**config.mk**
```make
export PLATFORM = asap7
export DESIGN_NAME = input_channel_buffers_flat
export DESIGN_NICKNAME = d
export VERILOG_FILES = /design/src/rtl/input_channel_buffers_pkg.sv /design/src/rtl/input_channel_buffers_if.sv /design/src/rtl/input_channel_buffers_channel_fifo.sv /design/src/rtl/input_channel_buffers.sv /design/src/flat_wrapper.sv
export SDC_FILE = /design/constraint.sdc
export NUM_CORES = 1
export LEC_CHECK = 0
export CORE_MARGIN = 0.75
export CORE_UTILIZATION = 50
export CORNER = WC
export DETAILED_ROUTE_END_ITERATION = 8
export DONT_BUFFER_PORTS = 1
export PLACE_DENSITY = 0.68
export SLEW_MARGIN = 5
export SYNTH_ARGS = -nofsm -noshare
export SYNTH_HDL_FRONTEND = slang
export SYNTH_HIERARCHICAL = 1
export SYNTH_MINIMUM_KEEP_SIZE = 0
export SYNTH_SLANG_ARGS = --single-unit
```
**constraint.sdc**
```tcl
# times in ps, capacitances in fF
create_clock -name clock -period 450 [get_ports clock]
set_clock_uncertainty 10 [all_clocks]
set_input_delay 22.5 -clock clock [delete_from_list [all_inputs] [get_ports clock]]
set_output_delay 22.5 -clock clock [all_outputs]
set_load 1 [all_outputs]
```
**src/rtl/input_channel_buffers_pkg.sv**
```systemverilog
// Shared types and defaults for the PE input channel buffers.
// Defaults are sized for a 4-channel PE with 32-bit words and 4-bit tags.
package input_channel_buffers_pkg;

  localparam int TIA_NUM_INPUT_CHANNELS   = 4;
  localparam int TIA_WORD_WIDTH           = 32;
  localparam int TIA_TAG_WIDTH            = 4;
  localparam int TIA_CHANNEL_BUFFER_DEPTH = 4;

  typedef struct packed {
    logic [TIA_TAG_WIDTH-1:0]  tag;
    logic [TIA_WORD_WIDTH-1:0] word;
  } channel_entry_t;

  // Pointer advance with an explicit wrap, so DEPTH need not be a power of two.
  function automatic int unsigned wrap_inc(input int unsigned ptr, input int unsigned depth);
    return (ptr == depth - 1) ? 0 : ptr + 1;
  endfunction

endpackage

```
**src/rtl/input_channel_buffers_if.sv**
```systemverilog
// Channel-side bus of the input channel buffers: upstream link handshake plus the
// head/dequeue view used by trigger resolution and source fetch.
interface input_channel_buffers_if
  import input_channel_buffers_pkg::*;
#(
  parameter int NUM_CHANNELS = TIA_NUM_INPUT_CHANNELS,
  parameter int WORD_WIDTH   = TIA_WORD_WIDTH,
  parameter int TAG_WIDTH    = TIA_TAG_WIDTH
);

  // Handshake: a word transfers on channel c at a rising edge where upstream_valid[c] and
  // upstream_ready[c] are both high; the sender holds data/tag stable while valid && !ready.
  logic [NUM_CHANNELS-1:0]                 upstream_valid;
  logic [NUM_CHANNELS-1:0][WORD_WIDTH-1:0] upstream_data;
  logic [NUM_CHANNELS-1:0][TAG_WIDTH-1:0]  upstream_tag;
  logic [NUM_CHANNELS-1:0]                 upstream_ready;
  logic [NUM_CHANNELS-1:0]                 dequeue;
  logic [NUM_CHANNELS-1:0][WORD_WIDTH-1:0] input_channel_data;
  logic [NUM_CHANNELS-1:0][TAG_WIDTH-1:0]  input_channel_tag;
  logic [NUM_CHANNELS-1:0]                 input_channel_empty;

  modport master (
    output upstream_valid, upstream_data, upstream_tag, dequeue,
    input  upstream_ready, input_channel_data, input_channel_tag, input_channel_empty
  );

  modport slave (
    input  upstream_valid, upstream_data, upstream_tag, dequeue,
    output upstream_ready, input_channel_data, input_channel_tag, input_channel_empty
  );

endinterface

```
**src/rtl/input_channel_buffers_channel_fifo.sv**
```systemverilog
// Single-channel tagged FIFO: unreset storage, wrapping pointers, registered occupancy.
// Head is a combinational read of the oldest entry, forced to zero when empty.
module channel_fifo
  import input_channel_buffers_pkg::*;
#(
  parameter int DEPTH      = TIA_CHANNEL_BUFFER_DEPTH,
  parameter int WORD_WIDTH = TIA_WORD_WIDTH,
  parameter int TAG_WIDTH  = TIA_TAG_WIDTH
) (
  input  logic                  clock,
  input  logic                  reset,
  input  logic                  push_valid,
  input  logic [WORD_WIDTH-1:0] push_word,
  input  logic [TAG_WIDTH-1:0]  push_tag,
  output logic                  push_ready,
  input  logic                  pop,
  output logic [WORD_WIDTH-1:0] head_word,
  output logic [TAG_WIDTH-1:0]  head_tag,
  output logic                  empty
);

  localparam int PW = $clog2(DEPTH);
  localparam int CW = $clog2(DEPTH + 1);

  typedef struct packed {
    logic [TAG_WIDTH-1:0]  tag;
    logic [WORD_WIDTH-1:0] word;
  } entry_t;

  entry_t        mem [DEPTH];
  entry_t        head;
  logic [PW-1:0] wr_ptr;
  logic [PW-1:0] rd_ptr;
  logic [CW-1:0] count;
  logic          do_push;
  logic          do_pop;

  // Ready depends only on the registered count, never on this cycle's pop.
  assign push_ready = (count != CW'(DEPTH));
  assign empty      = (count == '0);
  assign do_push    = push_valid && push_ready;
  assign do_pop     = pop && !empty;

  always_ff @(posedge clock) begin
    if (do_push) begin
      mem[wr_ptr] <= '{tag: push_tag, word: push_word};
    end
  end

  always_ff @(posedge clock or posedge reset) begin
    if (reset) begin
      wr_ptr <= '0;
      rd_ptr <= '0;
      count  <= '0;
    end else begin
      if (do_push) begin
        wr_ptr <= PW'(wrap_inc(int'(wr_ptr), DEPTH));
      end
      if (do_pop) begin
        rd_ptr <= PW'(wrap_inc(int'(rd_ptr), DEPTH));
      end
      case ({do_push, do_pop})
        2'b10:   count <= count + 1'b1;
        2'b01:   count <= count - 1'b1;
        default: count <= count;
      endcase
    end
  end

  assign head      = mem[rd_ptr];
  assign head_word = empty ? '0 : head.word;
  assign head_tag  = empty ? '0 : head.tag;

endmodule

```
**src/rtl/input_channel_buffers.sv**
```systemverilog
// Per-channel input FIFOs between the interconnect and the PE datapath, plus the registered
// dequeue-on-empty flag. Optional per-channel stall counters: TIA_INPUT_CHANNEL_STALL_COUNT_EN.
module input_channel_buffers
  import input_channel_buffers_pkg::*;
#(
  parameter int NUM_CHANNELS = TIA_NUM_INPUT_CHANNELS,
  parameter int DEPTH        = TIA_CHANNEL_BUFFER_DEPTH,
  parameter int WORD_WIDTH   = TIA_WORD_WIDTH,
  parameter int TAG_WIDTH    = TIA_TAG_WIDTH
) (
  input  logic                     clock,
  input  logic                     reset,
  input_channel_buffers_if.slave   bus,
  output logic                     dequeue_error
`ifdef TIA_INPUT_CHANNEL_STALL_COUNT_EN
  , output logic [NUM_CHANNELS-1:0][31:0] stall_count
`endif
);

  logic [NUM_CHANNELS-1:0]                 ready;
  logic [NUM_CHANNELS-1:0]                 empty;
  logic [NUM_CHANNELS-1:0][WORD_WIDTH-1:0] head_word;
  logic [NUM_CHANNELS-1:0][TAG_WIDTH-1:0]  head_tag;

  for (genvar c = 0; c < NUM_CHANNELS; c++) begin : g_channel
    channel_fifo #(
      .DEPTH      (DEPTH),
      .WORD_WIDTH (WORD_WIDTH),
      .TAG_WIDTH  (TAG_WIDTH)
    ) u_fifo (
      .clock      (clock),
      .reset      (reset),
      .push_valid (bus.upstream_valid[c]),
      .push_word  (bus.upstream_data[c]),
      .push_tag   (bus.upstream_tag[c]),
      .push_ready (ready[c]),
      .pop        (bus.dequeue[c]),
      .head_word  (head_word[c]),
      .head_tag   (head_tag[c]),
      .empty      (empty[c])
    );
  end

  assign bus.upstream_ready      = ready;
  assign bus.input_channel_empty = empty;
  assign bus.input_channel_data  = head_word;
  assign bus.input_channel_tag   = head_tag;

  // Any channel asked to pop while holding nothing raises the flag for one cycle.
  always_ff @(posedge clock or posedge reset) begin
    if (reset) begin
      dequeue_error <= 1'b0;
    end else begin
      dequeue_error <= |(bus.dequeue & empty);
    end
  end

`ifdef TIA_INPUT_CHANNEL_STALL_COUNT_EN
  always_ff @(posedge clock or posedge reset) begin
    if (reset) begin
      stall_count <= '0;
    end else begin
      for (int c = 0; c < NUM_CHANNELS; c++) begin
        if (bus.upstream_valid[c] && !ready[c] && (stall_count[c] != '1)) begin
          stall_count[c] <= stall_count[c] + 32'd1;
        end
      end
    end
  end
`endif

endmodule
```
**src/flat_wrapper.sv**
```systemverilog
// flat-port wrapper written by rule: the top's interface ports become plain ports
module input_channel_buffers_flat import input_channel_buffers_pkg::*;
#(
  parameter int NUM_CHANNELS = TIA_NUM_INPUT_CHANNELS,
  parameter int DEPTH        = TIA_CHANNEL_BUFFER_DEPTH,
  parameter int WORD_WIDTH   = TIA_WORD_WIDTH,
  parameter int TAG_WIDTH    = TIA_TAG_WIDTH
)
  (clock, reset, dequeue_error, bus_upstream_valid, bus_upstream_data, bus_upstream_tag, bus_dequeue, bus_upstream_ready, bus_input_channel_data, bus_input_channel_tag, bus_input_channel_empty);
  input_channel_buffers_if #(.NUM_CHANNELS(NUM_CHANNELS), .WORD_WIDTH(WORD_WIDTH), .TAG_WIDTH(TAG_WIDTH)) bus_i ();
  input  logic clock;
  input  logic reset;
  output logic dequeue_error;
  input wire logic [$bits(bus_i.upstream_valid)-1:0] bus_upstream_valid;
  input wire logic [$bits(bus_i.upstream_data)-1:0] bus_upstream_data;
  input wire logic [$bits(bus_i.upstream_tag)-1:0] bus_upstream_tag;
  input wire logic [$bits(bus_i.dequeue)-1:0] bus_dequeue;
  output wire logic [$bits(bus_i.upstream_ready)-1:0] bus_upstream_ready;
  output wire logic [$bits(bus_i.input_channel_data)-1:0] bus_input_channel_data;
  output wire logic [$bits(bus_i.input_channel_tag)-1:0] bus_input_channel_tag;
  output wire logic [$bits(bus_i.input_channel_empty)-1:0] bus_input_channel_empty;
  assign bus_i.upstream_valid = bus_upstream_valid;
  assign bus_i.upstream_data = bus_upstream_data;
  assign bus_i.upstream_tag = bus_upstream_tag;
  assign bus_i.dequeue = bus_dequeue;
  assign bus_upstream_ready = bus_i.upstream_ready;
  assign bus_input_channel_data = bus_i.input_channel_data;
  assign bus_input_channel_tag = bus_i.input_channel_tag;
  assign bus_input_channel_empty = bus_i.input_channel_empty;
  input_channel_buffers #(.NUM_CHANNELS(NUM_CHANNELS), .DEPTH(DEPTH), .WORD_WIDTH(WORD_WIDTH), .TAG_WIDTH(TAG_WIDTH)) u_core (.clock(clock), .reset(reset), .bus(bus_i), .dequeue_error(dequeue_error));
endmodule
```
==> results of run 1 <==
==> final timing paths <==
check                           cells past startpoint  slack, ps                                     to                                  from
worst min-delay path                                5          9   u_core/g_channel[3].u_fifo/wr_ptr[0]                                 reset
min in group clock                                  5         10  u_core/g_channel[1].u_fifo/mem[3][23]                 bus_upstream_data[55]
worst min register to register                      2         91   u_core/g_channel[3].u_fifo/mem[1][2]  u_core/g_channel[3].u_fifo/mem[1][2]
max in group asynchronous                           6        375   u_core/g_channel[0].u_fifo/wr_ptr[1]                                 reset
worst max-delay path                                5        -26              bus_input_channel_data[5]  u_core/g_channel[0].u_fifo/rd_ptr[0]
worst max register to register                      7          9  u_core/g_channel[3].u_fifo/mem[1][13]   u_core/g_channel[3].u_fifo/count[0]
==> timing repair <==
action	CTS	global route
endpoints found under the hold margin	634	181
hold buffers	686	211
gates resized for setup	153	100
pin swaps	16	42
cloned	15	26
endpoints found under the setup margin	148	158
setup buffers	25	7
==> power by group through the flow <==
| stage | sequential [mW] | clock (mW) | combinational (mW) |
|---|---|---|---|
| finish | 2.96 | 0.968 | 4.14 |
| global route | 2.99 | 1.01 | 4.33 |
| CTS | 2.95 | 0.973 | 3.88 |
| detailed placement | 3.00 | 0 | 3.44 |
| global placement | 2.98 | 0 | 3.39 |
| floorplan | 2.94 | 0 | 3.44 |
==> per-layer routing <==
metal,vias up,global-route usage (%)
M1,12220,-
M2,16670,24.19
M3,1793,24.14
M4,257,2.912
M5,0,1.893
M6,0,0
M7,-,0
==> cell type report <==
cell class	instances	area, sq um	area share (%)
inverter	330	14.51	2.848
clock inverter	7	0.6124	0.1202
timing repair buffer	1064	90.76	17.82
sequential	605	179.0	35.13
clock buffer	55	14.38	2.822
multi-input combinational	1994	201.1	39.47
tie	29	1.268	0.2490
tap	271	7.902	1.551
==> layout by cell type, fill, tap and decap left out, types with 5 or more instances in the layout <==
cell type | Yosys | final
TIEHIx1 | 5 | 29
BUFx2 | 88 | 944
AND3x1 | 8 | 8
BUFx5 | 4 | 5
AO21x1 | 68 | 68
AOI21x1 | 148 | 148
DFFASRHQNx1 | 29 | 29
BUFx4f | 40 | 13
AO21x2 | 516 | 516
BUFx12f | 76 | 42
NAND2x1 | 300 | 285
OR3x1 | 8 | 8
INVx1 | 330 | 327
NAND2x2 | 4 | 19
XNOR2x1 | 8 | 8
BUFx10 | 8 | 7
BUFx8 | 0 | 6
XNOR2x2 | 12 | 12
BUFx3 | 20 | 22
OA21x2 | 144 | 144
INVx3 | 0 | 6
AND2x2 | 8 | 8
DFFHQNx1 | 576 | 576
OA211x2 | 312 | 312
BUFx6f | 28 | 40
NOR2x1 | 440 | 440
BUFx16f | 0 | 36
==> stage by stage <==
stage,area [sq um],worst slack (ps),setup TNS [ps]
CTS,486.0,-31.20,-2560
floorplan,434.4,37.57,0
finish,509.5,-26.07,-2219
global route,509.5,-45.83,-5097
detailed placement,411.9,38.15,0
global placement,411.9,48.27,0
==> critical path, delay by kind of cell, from the launching register on <==
kind | cells | cell delay [ps]
and+or+nand+nor | 1 | 16
AOI/OAI and AO/OA | 2 | 97
buffers and inverters | 2 | 90
DFF | 1 | 99
==> state kept, by name (all words and copies together), names as in the netlist <==
register                        count
u_core/dequeue_error                1
u_core/g_channel.u_fifo/wr_ptr      8
u_core/g_channel.u_fifo/mem       576
u_core/g_channel.u_fifo/count      12
u_core/g_channel.u_fifo/rd_ptr      8
==> cells by family (layout without fill, tap and decap cells) <==
logic type                count (synthesis)  after routing
xor gates and xnor gates                 20             20
buffers and inverters                   598           1456
DFF                                     605            605
and+or+nand+nor                         780            780
other                                     5             29
AOI/OAI and AO/OA                      1194           1194
==> key figures, run 1 <==
Yosys
  – Complex-gate fraction of the synthesized area: a little under 30%
  – Xor and xnor area share after synthesis: less than 1%
  – Post-synth top cells: DFFHQNx1 (576), AO21x2 (516), NOR2x1 (440), INVx1 (330), OA211x2 (312)
  – Register area share after synthesis: about two fifths
  – Synth area leader: DFFHQNx1
  – Ys async rst share: under 10%
  – Cell Area, Synth: between 400 and 500 sq um
  – Syn Inst Count: roughly 3200
  – Yosys warning count: 37
  – FF+latch count, synth: around 610
  – Largest family of logic cells by synthesized area: compound AO/OA/AOI/OAI gates
  – Yosys cell types: 31
  – Largest cells by area after synthesis: DFFHQNx1 (39%), AO21x2 (12%), NOR2x1 (8.9%), OA211x2 (8.4%), NAND2x1 (6.1%)
  – Avg Inst Size Synth: 0.1353 sq um
  – Simple-gate share of the synthesized area: 15.88%
  – Synth top area share: 38.76%
  – Adder-cell share of the synthesized area: 0%
  – Synth Flop Type: DFFHQNx1
  – Count leader, synth: DFFHQNx1

STA
  – Final slew viol count: 0
  – Fmax: around 2.1 GHz
  – Slack of the critical path: -26.07 ps
  – RSZ-0062 raised after global routing: yes
  – Final hold vios: 0
  – Hold Slack: 8.708 ps
  – Final setup vio count: 139
  – Tmin final: roughly 480 ps
  – Worst-Margin Slew: around 220 ps
  – Slew margin rel.: 31.17%
  – Final period util: 105.8%

Critical path
  – Master of the slowest instance on the critical path: DFFASRHQNx1
  – Worst path required time: about 420 ps
  – Worst setup EP type: primary output
  – Startpoint Class: flop
  – Crit-path cells: BUFx6f -> BUFx12f -> NAND2x1 -> OA211x2 -> OA21x2
  – Worst path max stage delay: 99 ps
  – CP Data Arrival Time: ~440 ps
  – Top fanout value on the critical path: 21
  – Setup CP Type: reg2out

Run
  – # Max-Cap Violations: 0

CTS
  – Root Buffer: BUFx8
  – Worst-path clk slew: roughly 25 ps
  – CTS tree: done
  – Clock Path Buffers: 3
  – Clock sink count: 605
  – Clock Latency Late Sink: approximately 130 ps
  – H-tree level count: 2
  – TritonCTS buffer count: 36

Cells and area
  – Non-filler cells, final: about 4400
  – Final nets: 4214
  – Proportion of layout cells with a drive suffix above 1: between 50 and 60%
  – FILL cells: slightly below 4000
  – Final core occ: around three fifths
  – Area grow syn2layout: 17.56%
  – Diodes inserted: 0

Route
  – Routed wire length: approximately 9500 um
  – # DRC: 0
  – Drt wl/cell: roughly 2.2 um
  – Antenna Nets Post-Route: 0
  – Vias: 30940
  – M4 wire length: between 900 and 1000 um
  – Initial DRC count: about 710
  – M2 wire length: 3443 um
  – TritonRoute pass-1 iters: 4
  – Max Used Layer: M5
  – M3 routed WL: roughly 4900 um
  – DR vias/cell: 7.105

Pwr
  – Pwr Density: about 16000 nW/um^2
  – Static leakage: 5974 nW
  – Worst vdd ir: 5.401 mV
  – Switching power: between 2 and 3 mW
  – Total power: approximately 8.1 mW
  – Cell-internal power: ~5.3 mW
  – Combinational power share: 51.4%
  – Share of power burned in the clock network: 12.0%
  – Sequential Power Share: between 30% and 40%
  – Switching share of power: between 30% and 40%

Floorplan
  – Die area: 957.2 sq um
  – Height of the die: between 30 and 40 um
  – IO Pins: 307
  – Cell Rows: roughly 110
  – Die W: slightly above 30 um
  – Initial Utilization: between 50% and 60%
  – Core Area: between 800 and 900 sq um

Placement
  – Port bufs: 0
  – Detailed Place HPWL: 5370 um
  – Routability Congestion: around 0.55
  – Dpl cells: between 3000 and 4000

Run status
  – Result of the run: complete, but fails checks
  – Violated checks: setup timing

Global routing
  – GRT overflow: 0
  – Vias in the first global route: approximately 28000
  – First-pass GRT wire length: ~14000 um
  – Largest net degree at the start of global routing: 53
  – GRT Util Overall: 11.01%

Hold path
  – Tightest Hold Check Type: in2async
No activity file was read; power rests on OpenSTA's default activity.
==> run 2: changes to the inputs <==
Settings changed: PLACE_DENSITY 0.68 to 0.67.
==> run 2 against run 1 <==
  * The run still ends with setup timing unresolved
  * Clock-buffer cell count up 4
  * Non-clock buffer count down 1
  * Via count down 0.44%
  * Final cell count about the same
  * Critical path depth unchanged
  * Sequential power about the same
  * Core utilization down 0.17 points
  * Global-route usage down 0.093 points
  * Setup slack better by 1.8 ps
  * Die area unchanged
  * Critical path type unchanged
==> key figures, run 2 (synthesis results as in run 1) <==
Run status
  – Violated checks: setup timing
  – Result of the run: complete, but fails checks

CTS
  – CTS tree: done
  – Clock Latency Late Sink: ~140 ps
  – Clock Path Buffers: 3
  – Clock sink count: ~600
  – Root Buffer: BUFx8
  – H-tree level count: 2
  – TritonCTS buffer count: 36
  – Worst-path clk slew: ~24 ps

Critical path
  – Worst setup EP type: primary output
  – Worst path required time: between 400 and 500 ps
  – Worst path max stage delay: 92 ps
  – WP buf/inv: 3
  – Crit-path cells: BUFx6f -> BUFx2 -> BUFx12f -> OA211x2 -> OA21x2
  – Startpoint Class: flop
  – Master of the slowest instance on the critical path: DFFASRHQNx1
  – Top fanout value on the critical path: 28
  – Setup CP Type: reg2out
  – Delay-heaviest family, CP: buffers and inverters
  – R2r setup slk: -0.4 ps
  – CP Data Arrival Time: approximately 440 ps

Cells and area
  – Area grow syn2layout: 17.23%
  – Most frequent cells in the layout: BUFx2 (953), DFFHQNx1 (576), AO21x2 (516)
  – Non-filler cells, final: approximately 4400
  – Max reg flops: 576
  – Regs by FF count: u_core/g_channel.u_fifo/mem: 576 flops, u_core/g_channel.u_fifo/count: 12 flops
  – Diodes inserted: 0
  – Proportion of layout cells with a drive suffix above 1: 52.58%
  – Commonest non-fill, non-tap cell in the layout: BUFx2
  – Fin area: 508.0 sq um
  – Reg with most FFs: u_core/g_channel.u_fifo/mem
  – Final nets: between 4000 and 5000

Route
  – Routed wire length: between 9000 and 10000 um
  – M4 wire length: ~900 um
  – M3 routed WL: 4764 um
  – Max Used Layer: M5
  – Initial DRC count: between 600 and 700
  – Antenna Nets Post-Route: 0
  – Vias: approximately 30000
  – DR vias/cell: between 7 and 8
  – # DRC: 0
  – M2 wire length: between 3000 and 4000 um
  – TritonRoute pass-1 iters: 4
  – Drt wl/cell: between 2 and 2.5 um

Floorplan
  – Die W: 30.94 um
  – Core Area: roughly 860 sq um
  – Die area: ~960 sq um
  – Cell Rows: ~110
  – Height of the die: just over 30 um
  – IO Pins: approximately 300
  – Initial Utilization: between 50% and 60%

Global routing
  – First-pass GRT wire length: 14000 um
  – GRT Util Overall: 10.91%
  – Vias in the first global route: approximately 28000
  – GRT overflow: 0
  – Largest net degree at the start of global routing: 50

Hold path
  – Tightest Hold Check Type: in2async

Placement
  – Detailed Place HPWL: ~5300 um
  – Placed Area: slightly above 400 sq um
  – Place WS: a little over 40 ps
  – Dpl cells: ~3300
  – Port bufs: 0
  – Routability Congestion: ~0.54

STA
  – Worst-Margin Slew: 248.5 ps
  – Final setup vio count: 145
  – Final hold vios: 0
  – Slack of the critical path: -24.31 ps
  – Tmin final: roughly 470 ps
  – Slew margin rel.: between 20% and 30%
  – Fmax: between 2 and 2.5 GHz
  – Hold Slack: 7.557 ps
  – Final slew viol count: 0
  – Final period util: 105.4%
  – RSZ-0062 raised after global routing: yes

Run
  – # Max-Cap Violations: 0

Pwr
  – Pwr Density: approximately 16000 nW/um^2
  – Worst vdd ir: 4.720 mV
  – Static leakage: slightly below 6000 nW
==> run 2: changes by cell type in the layout (fill, tap and decap cells not counted), sizes merged <==
cell / previous run / this run
CKINVDC: 0 / 1
BUF: 1119 / 1122
INV: 337 / 336
==> run 2: final timing paths <==
path,startpoint,end,cells past startpoint
min in group clock,bus_dequeue[0],u_core/g_channel[0].u_fifo/count[2],5
min reg2reg,u_core/g_channel[0].u_fifo/mem[1][3],u_core/g_channel[0].u_fifo/mem[1][3],2
max in group asynchronous,reset,u_core/g_channel[3].u_fifo/rd_ptr[0],6
max reg2reg,u_core/g_channel[1].u_fifo/count[0],u_core/g_channel[1].u_fifo/mem[3][31],7
max,u_core/g_channel[3].u_fifo/rd_ptr[0],bus_input_channel_data[114],5
min,reset,u_core/g_channel[1].u_fifo/count[0],5
==> run 2: cell type report <==
cell class	count	area, sq um
flip-flops and latches	605	179.0
tie cells	29	1.268
fillers	3987	350.2
clock buffers	59	15.40
clock inverters	7	0.9914
well taps	271	7.902
multi-input cells	1994	200.8
repair buffers	1063	88.22
inverters	330	14.48
==> run 2: layer usage <==
layer	global-route usage [%]	vias up
M6	0	0
M1	-	12230
M5	1.959	0
M7	0	-
M4	2.736	237
M3	23.50	1817
M2	24.58	16520
==> run 2: what timing repair did <==
action                     in CTS  in global routing
hold buffers                  689                219
setup endpoints to repair     148                149
pin swaps                       5                 18
cloned                         13                 14
hold endpoints to repair      634                203
setup buffers                  23                  5
gates resized for setup       135                 67
==> run 2: metrics by stage <==
step / util, % / TNS (ps) / total power, mW
2_1_floorplan: - / 0 / 6.381
3_3_place_gp: 48.01 / 0 / 6.380
5_1_grt: 59.20 / -4849 / 8.304
3_5_place_dp: 48.01 / 0 / 6.436
4_1_cts: 56.69 / -2863 / 7.838
6_report: 59.20 / -2236 / 8.033
==> run 2: report_power, final <==
| part | internal [mW] | switching, mW |
|---|---|---|
| combinational | 2.29 | 1.76 |
| sequential | 2.45 | 0.499 |
| clock | 0.569 | 0.451 |
| total | 5.31 | 2.71 |
==> run 2: worst reg2reg max path, delay by kind of cell (launching register included) <==
kind | cells | stage delay [ps]
AO/OA/AOI/OAI | 2 | 121
AND/OR/NAND/NOR | 2 | 66
flip-flops | 1 | 105
buffers and inverters | 3 | 136
==> run 3: changes to the inputs <==
Settings changed: RECOVER_POWER set to 25.
Clock period 450 ps to 560 ps, I/O delays scaled along.
==> run 3 against run 2 <==
  * Largest cell class unchanged
  * Setup slack better by 42 ps
  * Combinational power down 22%
  * The flow now finishes without violations
  * Sequential share of layout area up 0.60 points
  * Critical path type is now reg2reg
  * Global-route usage down 0.31 points
==> key figures, run 3 (synthesis results as in run 1) <==
Pwr
  – Pwr Density: around 13000 nW/um^2
  – Sequential Power Share: 37.3%
  – Static leakage: around 5700 nW
  – Cell-internal power: 4.218 mW
  – Total power: 6.365 mW
  – Share of power burned in the clock network: roughly an eighth
  – Switching power: about 2.1 mW
  – Switching share of power: 33.64%
  – Worst vdd ir: around 4.6 mV
  – Combinational power share: 49.8%

Cells and area
  – Reg with most FFs: u_core/g_channel.u_fifo/mem
  – Storage cell area: roughly 180 sq um
  – Most frequent cells in the layout: BUFx2 (1036), DFFHQNx1 (576), AO21x2 (516)
  – FILL cells: 4046
  – Proportion of layout cells with a drive suffix above 1: around 52%
  – Commonest non-fill, non-tap cell in the layout: BUFx2
  – Regs by FF count: u_core/g_channel.u_fifo/mem: 576 flops, u_core/g_channel.u_fifo/count: 12 flops
  – Multi-input logic area: 199.9 sq um
  – Max reg flops: between 500 and 600
  – Final nets: approximately 4200
  – Area grow syn2layout: 15.26%
  – Diodes inserted: 0

CTS
  – Worst-path clk slew: roughly 24 ps
  – Root Buffer: BUFx8
  – CTS tree: done
  – Clock Path Buffers: 3
  – H-tree level count: 2
  – TritonCTS buffer count: 37
  – Clock sink count: ~610
  – Clock Latency Late Sink: ~140 ps

STA
  – Final period util: 96.86%
  – Final setup vio count: 0
  – Worst-Margin Slew: 316.5 ps
  – Slew margin rel.: between 1 and 1.5%
  – Final slew viol count: 0
  – RSZ-0062 raised after global routing: no
  – Final hold vios: 0
  – Tmin final: about 540 ps
  – Fmax: 1.844 GHz
  – Setup TNS: 0 ps

Route
  – Initial DRC count: around 630
  – Routed wire length: 8919 um
  – DR vias/cell: approximately 7.0
  – TritonRoute pass-1 iters: 4
  – Vias: between 30000 and 40000
  – # DRC: 0
  – Drt wl/cell: roughly 2 um
  – Antenna Nets Post-Route: 0

Placement
  – Detailed Place HPWL: 5198 um
  – Port bufs: 0
  – Routability Congestion: around 0.55

Run
  – # Max-Cap Violations: 0

Critical path
  – Top fanout value on the critical path: 44
  – Worst path required time: just under 700 ps
  – CP Data Arrival Time: 661 ps
  – Setup CP Type: reg2reg
  – Worst setup EP type: flop
  – Startpoint Class: flop

Global routing
  – GRT Util Overall: 10.60%
  – Vias in the first global route: between 20000 and 30000
  – Largest net degree at the start of global routing: just over 80
  – GRT overflow: 0
  – First-pass GRT wire length: roughly 14000 um

Floorplan
  – Height of the die: between 30 and 40 um
  – Die W: 30.94 um
  – Cell Rows: around 110
  – Core Area: around 860 sq um
  – IO Pins: between 300 and 400
  – Initial Utilization: between 50 and 60%
  – Die area: 957.2 sq um

Run status
  – Result of the run: completed

Hold path
  – Tightest Hold Check Type: in2reg
==> run 3: cell types whose count changed in the layout (fill, tap and decap cells not counted), moves of 9 or more <==
cell	change
NAND2x2	-10
BUFx3	-9
BUFx2	+83
NAND2x1	+10
BUFx6f	-14
BUFx12f	-27
BUFx4f	-13
==> run 3: final timing paths <==
kind	start	end	slack, ps	cells after the start
worst min-delay path	bus_upstream_data[121]	u_core/g_channel[3].u_fifo/mem[1][25]	6	5
max in group asynchronous	reset	u_core/g_channel[0].u_fifo/count[1]	478	6
worst max-delay path	u_core/g_channel[3].u_fifo/count[0]	u_core/g_channel[3].u_fifo/mem[2][20]	18	6
min in group asynchronous	reset	u_core/g_channel[1].u_fifo/count[0]	11	5
worst max register to register	u_core/g_channel[3].u_fifo/count[0]	u_core/g_channel[3].u_fifo/mem[2][20]	18	6
worst min register to register	u_core/g_channel[1].u_fifo/mem[1][35]	u_core/g_channel[1].u_fifo/mem[1][35]	91	2
==> run 3: layer usage <==
| metal | routed length [um] | share of wire (%) | up-vias | global-route usage (%) |
|---|---|---|---|---|
| M3 | 4495 | 50 | 1548 | 22.38 |
| M7 | 0 | 0 | - | 0 |
| M6 | 4 | 0.045 | 0 | 0 |
| M1 | - | - | 12260 | - |
| M2 | 3352 | 38 | 16510 | 23.62 |
| M4 | 866 | 9.7 | 231 | 3.491 |
| M5 | 200 | 2.2 | 3 | 1.955 |
==> run 3: power by group through the flow <==
stage	registers (mW)	logic, mW	clock network [mW]
2_1_floorplan	2.36	2.77	0
3_3_place_gp	2.41	2.71	0
3_5_place_dp	2.42	2.74	0
4_1_cts	2.37	3.03	0.829
5_1_grt	2.41	3.33	0.861
6_report	2.37	3.17	0.822
==> run 3: worst max-delay path, cell delays in order (launching register included) <==
cell	delay, ps
DFFASRHQNx1	124
NAND2x2	48
OA211x2	52
BUFx2	152
NOR2x1	56
AO21x2	48
BUFx2	31
==> run 3: final cells by class <==
class | count | area share, %
clock inverters | 8 | 0.2073
flip-flops and latches | 605 | 35.83
clock buffers | 59 | 3.106
repair buffers | 1076 | 16.11
inverters | 330 | 2.893
well taps | 271 | 1.582
tie cells | 29 | 0.2540
multi-input cells | 1994 | 40.02
==> run 3: repair_timing <==
item                       CTS  global route
pin swaps                    0             0
hold buffers               675           318
setup endpoints to repair  117            62
resized for setup            8             2
setup buffers                9             7
hold endpoints to repair   632           243
gates cloned                 0             0
==> run 3: metrics by stage <==
stage / utilization (%) / cells / setup slack (ps) / cell area, sq um / hold slack (ps)
final: 58.20 / 4372 / 17.61 / 499.5 / 5.976
after global routing: 58.20 / 4372 / 2.188 / 499.5 / -0.5011
after CTS: 55.50 / 4047 / 5.269 / 476.3 / -113.0
after detailed placement: 47.72 / 3296 / 102.4 / 409.6 / 1.252
after global placement: 47.72 / 3296 / 111.9 / 409.6 / 1.349
after floorplan: - / 3226 / 147.6 / 434.4 / -4.092
